[src/rtl/fetch_stage_if.sv]
// Bundles the fetch-stage control, IMEM and IF/ID signals.
// The slave modport is the fetch stage; the master modport is the hazard/IMEM/decode side.
interface fetch_stage_if;
  logic        iStallF;
  logic        iStallD;
  logic        iFlushD;
  logic        iRedirect;
  logic [31:0] iRedirectPc;
  logic [31:0] oImemAddr;
  logic [31:0] iImemRdata;
  logic [31:0] oPcF;
  logic [31:0] oInstD;
  logic [31:0] oPcPlus4D;
  logic        oValidD;
  logic [31:0] oFetchCount;
  logic [31:0] oBubbleCount;

  modport slave (
    input  iStallF, iStallD, iFlushD, iRedirect, iRedirectPc, iImemRdata,
    output oImemAddr, oPcF, oInstD, oPcPlus4D, oValidD, oFetchCount, oBubbleCount
  );

  modport master (
    output iStallF, iStallD, iFlushD, iRedirect, iRedirectPc, iImemRdata,
    input  oImemAddr, oPcF, oInstD, oPcPlus4D, oValidD, oFetchCount, oBubbleCount
  );
endinterface

[src/rtl/fetch_stage.sv]
// MIPS instruction-fetch stage: PC register, IMEM address and IF/ID pipeline register.
// Define FETCH_PERF_EN to build the fetch/bubble performance counters.
module fetch_stage #(
  parameter logic [31:0] RESET_PC = 32'h0000_0000,
  parameter logic [31:0] NOP_INST = 32'h0000_0000
) (
  input logic          iClk,
  input logic          iReset,
  fetch_stage_if.slave bus
);
  localparam int unsigned XLEN = 32;

  logic [XLEN-1:0] pc;
  logic [XLEN-1:0] pcPlus4;
  logic [XLEN-1:0] instD;
  logic [XLEN-1:0] pcPlus4D;
  logic            validD;
  logic            redirectTaken;
  logic            loadBubble;
  logic            loadInst;

  assign pcPlus4       = pc + XLEN'(4);
  assign redirectTaken = bus.iRedirect & ~bus.iStallF;
  assign loadBubble    = bus.iFlushD | redirectTaken;
  assign loadInst      = ~loadBubble & ~bus.iStallD;

  // PC: stall holds, so a pending redirect waits until the stall drops
  always_ff @(posedge iClk) begin
    if (iReset) begin
      pc <= RESET_PC;
    end else if (bus.iStallF) begin
      pc <= pc;
    end else if (bus.iRedirect) begin
      pc <= {bus.iRedirectPc[XLEN-1:2], 2'b00};
    end else begin
      pc <= pcPlus4;
    end
  end

  // IF/ID: a taken redirect squashes the wrong-path word (no delay slot)
  always_ff @(posedge iClk) begin
    if (iReset) begin
      instD    <= NOP_INST;
      pcPlus4D <= '0;
      validD   <= 1'b0;
    end else if (loadBubble) begin
      instD    <= NOP_INST;
      pcPlus4D <= pcPlus4;
      validD   <= 1'b0;
    end else if (loadInst) begin
      instD    <= bus.iImemRdata;
      pcPlus4D <= pcPlus4;
      validD   <= 1'b1;
    end
  end

`ifdef FETCH_PERF_EN
  logic [XLEN-1:0] fetchCount;
  logic [XLEN-1:0] bubbleCount;

  always_ff @(posedge iClk) begin
    if (iReset) begin
      fetchCount  <= '0;
      bubbleCount <= '0;
    end else begin
      if (loadInst)   fetchCount  <= fetchCount + XLEN'(1);
      if (loadBubble) bubbleCount <= bubbleCount + XLEN'(1);
    end
  end

  assign bus.oFetchCount  = fetchCount;
  assign bus.oBubbleCount = bubbleCount;
`else
  assign bus.oFetchCount  = '0;
  assign bus.oBubbleCount = '0;
`endif

  assign bus.oImemAddr = pc;
  assign bus.oPcF      = pc;
  assign bus.oInstD    = instD;
  assign bus.oPcPlus4D = pcPlus4D;
  assign bus.oValidD   = validD;
endmodule

[src/flat_wrapper.sv]
// flat-port wrapper written by rule: the top's interface ports become plain ports
module fetch_stage_flat 
#(
  parameter logic [31:0] RESET_PC = 32'h0000_0000,
  parameter logic [31:0] NOP_INST = 32'h0000_0000
)
  (iClk, iReset, bus_iStallF, bus_iStallD, bus_iFlushD, bus_iRedirect, bus_iRedirectPc, bus_iImemRdata, bus_oImemAddr, bus_oPcF, bus_oInstD, bus_oPcPlus4D, bus_oValidD, bus_oFetchCount, bus_oBubbleCount);
  fetch_stage_if bus_i ();
  input logic iClk;
  input logic iReset;
  input wire logic [$bits(bus_i.iStallF)-1:0] bus_iStallF;
  input wire logic [$bits(bus_i.iStallD)-1:0] bus_iStallD;
  input wire logic [$bits(bus_i.iFlushD)-1:0] bus_iFlushD;
  input wire logic [$bits(bus_i.iRedirect)-1:0] bus_iRedirect;
  input wire logic [$bits(bus_i.iRedirectPc)-1:0] bus_iRedirectPc;
  input wire logic [$bits(bus_i.iImemRdata)-1:0] bus_iImemRdata;
  output wire logic [$bits(bus_i.oImemAddr)-1:0] bus_oImemAddr;
  output wire logic [$bits(bus_i.oPcF)-1:0] bus_oPcF;
  output wire logic [$bits(bus_i.oInstD)-1:0] bus_oInstD;
  output wire logic [$bits(bus_i.oPcPlus4D)-1:0] bus_oPcPlus4D;
  output wire logic [$bits(bus_i.oValidD)-1:0] bus_oValidD;
  output wire logic [$bits(bus_i.oFetchCount)-1:0] bus_oFetchCount;
  output wire logic [$bits(bus_i.oBubbleCount)-1:0] bus_oBubbleCount;
  assign bus_i.iStallF = bus_iStallF;
  assign bus_i.iStallD = bus_iStallD;
  assign bus_i.iFlushD = bus_iFlushD;
  assign bus_i.iRedirect = bus_iRedirect;
  assign bus_i.iRedirectPc = bus_iRedirectPc;
  assign bus_i.iImemRdata = bus_iImemRdata;
  assign bus_oImemAddr = bus_i.oImemAddr;
  assign bus_oPcF = bus_i.oPcF;
  assign bus_oInstD = bus_i.oInstD;
  assign bus_oPcPlus4D = bus_i.oPcPlus4D;
  assign bus_oValidD = bus_i.oValidD;
  assign bus_oFetchCount = bus_i.oFetchCount;
  assign bus_oBubbleCount = bus_i.oBubbleCount;
  fetch_stage #(.RESET_PC(RESET_PC), .NOP_INST(NOP_INST)) u_core (.iClk(iClk), .iReset(iReset), .bus(bus_i));
endmodule
[config.mk]
export PLATFORM = asap7
export DESIGN_NAME = fetch_stage_flat
export DESIGN_NICKNAME = d
export VERILOG_FILES = /design/src/rtl/fetch_stage_if.sv /design/src/rtl/fetch_stage.sv /design/src/flat_wrapper.sv
export SDC_FILE = /design/constraint.sdc
export NUM_CORES = 1
export LEC_CHECK = 0
export ABC_AREA = 1
export BUFFER_PORTS_ARGS = -buffer_cell BUFx2_ASAP7_75t_R
export CORE_MARGIN = 2
export CORE_UTILIZATION = 51
export CORNER = BC
export CTS_BUF_LIST = BUFx8_ASAP7_75t_R
export CTS_CLUSTER_DIAMETER = 40
export CTS_CLUSTER_SIZE = 24
export DETAILED_ROUTE_END_ITERATION = 10
export GPL_TIMING_DRIVEN = 0
export PLACE_DENSITY_LB_ADDON = 0.2
export SETUP_SLACK_MARGIN = 10.0
export SYNTH_ARGS = -nofsm -noshare
export SYNTH_HDL_FRONTEND = slang
export SYNTH_SLANG_ARGS = --single-unit
[constraint.sdc]
# times in ps, capacitances in fF
create_clock -name iClk -period 280 [get_ports iClk]
set_clock_uncertainty 20 [all_clocks]
set_input_delay 14 -clock iClk [delete_from_list [all_inputs] [get_ports iClk]]
set_output_delay 14 -clock iClk [all_outputs]
set_load 10 [all_outputs]
==> out/qor.txt, run 1 <==
Outcome = complete, no violations
Postcts setup bufs = 0
CTS Sinks = 93
PostCTS Resize Cnt = 0
Vias per inst = 5.80
Clock latency on the worst-skew pair = 43 ps
Sequential share of the synthesized area = 32.9%
Cell taking the most area after synthesis = DFFHQNx1
Util after Layout = 75.8%
#FFs+latches synth = 93
Drt first-iter violations = 154
Critical path's most frequent cell = NAND2x2
Total die area = 279 um2
I/O pins = 263
Core ar. = 157 um2
Hold path startpoint = bus_iRedirectPc[2]
Dpl hpwl = 1.78 mm
Die height = 16.7 um
Routed WL = 2.43 mm
FF-to-FF setup slack = 46 ps
Hold depth = 5
Fin. max-slew vios = 0
Clk buf depth = 2
Share of cells above drive strength 1 = 54.9%
Crit Path Category = reg2reg
Post-Synthesis Cells = 706
WP data required = 295 ps
DRC violations left = 0
PD cells = 11500 nW/um2
Global-route wire length before repair = 3.75 mm
WHS = 1.17 ps
Overall routing resource usage = 10.3%
Startpoint type of the worst setup path = flop
Port buffer count = 189
N_diodes = 0
H-Tree Depth = 3
Sum Neg Setup Slack = 0 ps
Die X = 16.7 um
Final setup viols = 0
Pre-Repair DR Iteration Count = 3
TritonCTS Buffers = 9
Post-Layout Cell Count = 1274
Leading cell type by number of instances after synthesis = BUFx2
Worst r2r src = u_core.bus.oImemAddr[2]
Max incr delay on CP = 54 ps
Root Driver = BUFx8
Worst IR Drop VDD = 0.00406 V
Nature of the critical path endpoint = flop
Post-synth cell types = 28
F_max = 4270 MHz
Critical Path Fanout Max = 5
GP Congestion = 0.582
Pleak = 73.5 nW
Fin. Hold Viols = 0
P&R area growth vs syn = 44.4%
Worst Hold End = u_core.bus.oImemAddr[2]
Final worst path period share = 83.6%
Synthesized area = 82.3 um2
R2r endpoint = u_core.bus.oImemAddr[15]
Worst-path cell chain = NOR2x2 -> NAND2x2 -> NOR2x1 -> NAND2x2 -> XOR2x2 -> OR2x2 -> AOI21x1 -> BUFx2
Ys async rst share = 0%
Final net count = 1249
Remaining antenna violation count = 0
Vias in the first global route = 7266
Synth warnings = 1
Worst-Margin Slew = 51.1 ps
Post-CTS Hold Buffers = 204
Tot Pwr = 1.36 mW
Maximum capacitance violations = 0
GRT overflow = 0
Final Critical Period = 234 ps
Top cells by count, synth = 123 x BUFx2, 107 x INVx1, 93 x DFFHQNx1, 78 x NAND2x1, 53 x NOR2x1
Slowest stage cell, crit path = DFFHQNx1
Max transition margin = 84.0%
Largest net degree at the start of global routing = 16
R2r worst-path depth = 8
RSZ-0062 raised after global routing = no
Via count = 7394
Area contributors post-synth = DFFHQNx1 33%, BUFx2 11%, NAND2x1 8.3%
Critical Path AT = 249 ps
Synth top area share = 32.9%
Routed len/inst = 1.90 um
Placed cell count = 1056
Worst hold path class = in2reg
Ys flop type = DFFHQNx1
Rows = 46
Starting Density = 52.5%
Mean Syn Cell Area = 0.117 um2
CTS tree = built
CTS clk-pin slew, worst paths = 14 ps
-- metal layers --
layer  track usage (%)  vias up  part of all wire (%)  wire (um)
M1                   -     3003                     -          -
M2                21.3     3738                    37        896
M3                20.8      504                    47       1130
M4                4.53      149                    11        264
M5                3.60        0                   5.4        132
M6                   0        0                     0          0
M7                   0        -                     0          0
-- layout by cell type, fill, tap and decap left out, types with 8 or more instances in the layout --
cell type,n
BUFx2,516
INVx1,107
DFFHQNx1,93
NAND2x1,78
TIELOx1,70
NOR2x1,53
AOI21x1,47
OA211x2,32
OA21x2,27
AO21x1,26
AOI22x1,21
AND2x2,14
XOR2x2,13
OAI21x1,11
BUFx8,9
NAND3x1,8
AO22x1,8
-- metrics by stage --
| step | instance area [um2] | setup WS (ps) |
|---|---|---|
| 2_1_floorplan | 85.4 | 47.7 |
| 3_3_place_gp | 102 | 60.7 |
| 3_5_place_dp | 102 | 60.5 |
| 4_1_cts | 119 | 47.3 |
| 5_1_grt | 119 | 39.9 |
| 6_report | 119 | 46.0 |
-- how the worst max path moves through the flow --
stage / startpoint / cells past startpoint / slack, ps / end
6_report: u_core.bus.oImemAddr[2] / 8 / 46 / u_core.bus.oImemAddr[15]
5_1_grt: u_core.bus.oImemAddr[2] / 8 / 40 / u_core.bus.oImemAddr[15]
4_1_cts: u_core.bus.oImemAddr[2] / 8 / 47 / u_core.bus.oImemAddr[15]
3_5_place_dp: u_core.bus.oImemAddr[2] / 7 / 61 / u_core.bus.oImemAddr[15]
3_3_place_gp: u_core.bus.oImemAddr[2] / 7 / 61 / u_core.bus.oImemAddr[15]
2_1_floorplan: u_core.bus.oImemAddr[6] / 5 / 48 / u_core.bus.oPcPlus4D[11]
-- cell type report --
type	count	area [um2]
multi-input combinational	369	40.3
fill	806	38.0
timing repair buffer	393	28.6
sequential	93	27.1
buffer	132	9.96
inverter	111	4.93
tie	70	3.06
tap	92	2.68
clock buffer	9	1.57
clock inverter	5	0.656
-- registers in the layout, summed over array words and instances, names as in the netlist --
name,flops
u_core.bus.oValidD,1
u_core.bus.oInstD,32
u_core.bus.oImemAddr,30
u_core.bus.oPcPlus4D,30
-- cell families after synthesis --
logic type,Yosys count,synth area share [%]
simple gates,179,21.3
flops,93,32.9
other cells,1,0.0531
xor+xnor,15,2.96
buf+inv,243,18.1
compound gates,175,24.7
-- worst max-delay path: cells and delay by family, from the launching register on --
kind / cells / cell delay (ps)
flops: 1 / 54
compound gates: 1 / 8
xor+xnor: 1 / 26
simple gates: 5 / 101
buf+inv: 1 / 15
-- where the power goes --
group | switching, mW | leakage (nW) | internal, mW | total, mW
sequential | 0.0181 | 15.2 | 0.529 | 0.547
combinational | 0.301 | 56.6 | 0.168 | 0.469
clock | 0.189 | 1.71 | 0.158 | 0.347
total | 0.508 | 73.5 | 0.855 | 1.36
(Power assumes the default switching activity.)
==> run 2, diff against run 1 <==
==> constraint.sdc (replaced) <==
# times in ps, capacitances in fF
create_clock -name iClk -period 240 [get_ports iClk]
set_clock_uncertainty 20 [all_clocks]
set_input_delay 12 -clock iClk [delete_from_list [all_inputs] [get_ports iClk]]
set_output_delay 12 -clock iClk [all_outputs]
set_load 10 [all_outputs]
==> run 2 against run 1 <==
  * Non-clock buffer count rose by 13
  * First-iteration DRC count fell by 23%
  * Clock power rose by 22%
  * Cell count rose by 1.2%
  * Fmax rose by 4.0%
  * Sequential power rose by 17%
  * Register-to-register slack got worse by 31 ps
  * Critical path depth did not move
  * Critical path type unchanged
  * Critical endpoint is now u_core.bus.oImemAddr[16]
  * Largest cell class unchanged
==> out/qor.txt, run 2 (synthesis results as in run 1) <==
Maximum capacitance violations = 0 (unchanged)
Max reg flops = 32 (unchanged)
Max transition margin = 82.9% (-1.2 points)
Nature of the critical path endpoint = flop
GP Congestion = 0.583 (+0.12%)
Drt first-iter violations = 119 (-23%)
Max incr delay on CP = 52 ps (-2 ps)
TritonCTS Buffers = 9 (unchanged)
I/O pins = 263 (unchanged)
Die height = 16.7 um (unchanged)
Dpl hpwl = 1.79 mm (+0.65%)
Fin. max-slew vios = 0 (unchanged)
Core ar. = 157 um2 (unchanged)
Final worst slack = 15.0 ps (-31.0 ps)
WP data required = 258 ps (-37 ps)
N_diodes = 0 (unchanged)
Global-route wire length before repair = 3.82 mm (+1.9%)
Sw Ratio = 36.9% (-0.41 points)
Root Driver = BUFx8
Final setup viols = 0 (unchanged)
P&R area growth vs syn = 45.8%
Pint = 1.02 mW (+19%)
Pre-CTS setup slack = 20.2 ps (-40.3 ps)
Crit Path Category = reg2reg
Sum Neg Setup Slack = 0 ps (unchanged)
Net Sw Power = 595 uW (+17%)
CTS tree = built
Starting Density = 52.5% (unchanged)
Routed WL = 2.44 mm (+0.54%)
DRC violations left = 0 (unchanged)
Overall routing resource usage = 10.5% (+0.18 points)
Commonest non-fill, non-tap cell in the layout = BUFx2
Clk buf depth = 2 (unchanged)
Vias in the first global route = 7374 (+1.5%)
Worst IR Drop VDD = 0.00574 V (+42%)
H-Tree Depth = 3 (unchanged)
GRT overflow = 0 (unchanged)
Critical Path Fanout Max = 5 (unchanged)
Worst-path cell chain = NOR2x2 -> NAND2x2 -> NOR2x2 -> NAND2x2 -> XOR2x1 -> OR2x2 -> AOI21x1 -> BUFx2
Via count = 7590 (+2.7%)
Total die area = 279 um2 (unchanged)
Combinational share of power = 34.2% (-0.2 points)
Worst-Margin Slew = 54.7 ps (+3.68 ps)
Final worst path period share = 93.7% (+10 points)
Routed len/inst = 1.89 um (-0.63%)
Rows = 46 (unchanged)
Final Critical Period = 225 ps (-9.01 ps)
Slowest stage cell, crit path = DFFHQNx2
CTS Sinks = 93 (unchanged)
RSZ-0062 raised after global routing = no
Vias per inst = 5.89 (+1.5%)
Final-layout fill cell count = 791 (-1.9%)
Clock share of power = 26.2% (+0.8 points)
Pleak = 74.3 nW (+1.0%)
Remaining antenna violation count = 0 (unchanged)
Sequential share of power = 39.5% (-0.6 points)
Pre-Repair DR Iteration Count = 4 (+1)
F_max = 4440 MHz (+4.0%)
Share of cells above drive strength 1 = 55.5% (+0.57 points)
Startpoint type of the worst setup path = flop
Outcome = complete, no violations
Port buffer count = 189 (unchanged)
Clock latency on the worst-skew pair = 43 ps (about the same)
CTS clk-pin slew, worst paths = 15 ps (about the same)
Final net count = 1262 (+1.0%)
Fin. Hold Viols = 0 (unchanged)
Critical Path AT = 243 ps (-6 ps)
Largest net degree at the start of global routing = 16 (unchanged)
Most frequent cells in the layout = 529 x BUFx2, 108 x INVx1, 92 x DFFHQNx1
Die X = 16.7 um (unchanged)
Tot Pwr = 1.61 mW (+18%)
Worst hold path class = in2reg
PD cells = 13400 nW/um2 (+17%)
-- run 2: cell types whose count changed in the layout (fill, tap and decap cells not counted) --
cell	previous run	this run
BUFx2	516	529
BUFx8	9	10
DFFHQNx1	93	92
DFFHQNx2	0	1
INVx1	107	108
INVx2	3	5
INVx3	3	1
INVx4	1	0
INVx5	1	2
-- run 2: power by group through the flow --
stage,combinational [mW],clock [mW],sequential [mW]
CTS,0.547,0.423,0.638
detailed placement,0.475,0,0.657
global route,0.571,0.441,0.640
global placement,0.474,0,0.657
finish,0.553,0.424,0.638
floorplan,0.390,0,0.655
-- run 2: area by class of cell --
| class | instances | area, um2 | share of cell area [%] |
|---|---|---|---|
| plain buffers | 132 | 9.96 | 8.29 |
| clock buffers | 10 | 1.75 | 1.46 |
| tie cells | 70 | 3.06 | 2.55 |
| multi-input cells | 369 | 40.3 | 33.5 |
| inverters | 111 | 4.94 | 4.12 |
| repair buffers | 406 | 29.6 | 24.6 |
| flip-flops and latches | 93 | 27.1 | 22.6 |
| clock inverters | 6 | 0.671 | 0.559 |
| well taps | 92 | 2.68 | 2.23 |
-- run 2: per-layer routing --
metal	vias to the layer above	wire length [um]	GRT usage [%]	part of all wire, %
M2	3844	871	21.4	36
M7	-	0	0	0
M1	3032	-	-	-
M6	0	0	0	0
M3	562	1120	21.1	46
M4	152	301	4.78	12
M5	0	140	3.92	5.7
-- run 2: what timing repair did --
action                     in CTS  in global routing
setup buffers                   0                  0
setup endpoints to repair       0                  6
hold endpoints to repair       83                  2
hold buffers                  215                  2
resized for setup               0                  1
-- run 2: worst paths after layout --
kind	startpoint	end	slack, ps	depth (start not counted)
min	bus_iRedirectPc[2]	u_core.bus.oImemAddr[2]	1	5
max reg2reg	u_core.bus.oImemAddr[2]	u_core.bus.oImemAddr[16]	15	8
min reg2reg	u_core.bus.oPcPlus4D[26]	u_core.bus.oPcPlus4D[26]	26	2
max	u_core.bus.oImemAddr[2]	u_core.bus.oImemAddr[16]	15	8
-- run 2: per-stage QoR --
stage | utilization [%] | hold slack [ps] | instance area (um2) | cells
after detailed placement | 64.9 | 7.90 | 102 | 1056
final | 76.5 | 1.25 | 120 | 1289
after CTS | 76.4 | -2.94 | 120 | 1287
after global placement | 64.9 | 7.74 | 102 | 1056
after global routing | 76.5 | 1.30 | 120 | 1289
after floorplan | - | -5.50 | 85.4 | 775
-- run 2: worst max-delay path, delay by kind of cell, from the launching register on --
| family | cells | cell delay, ps |
|---|---|---|
| AOI/OAI and AO/OA | 1 | 6 |
| xor gates and xnor gates | 1 | 21 |
| buffers and inverters | 1 | 15 |
| DFF | 1 | 52 |
| and+or+nand+nor | 5 | 100 |
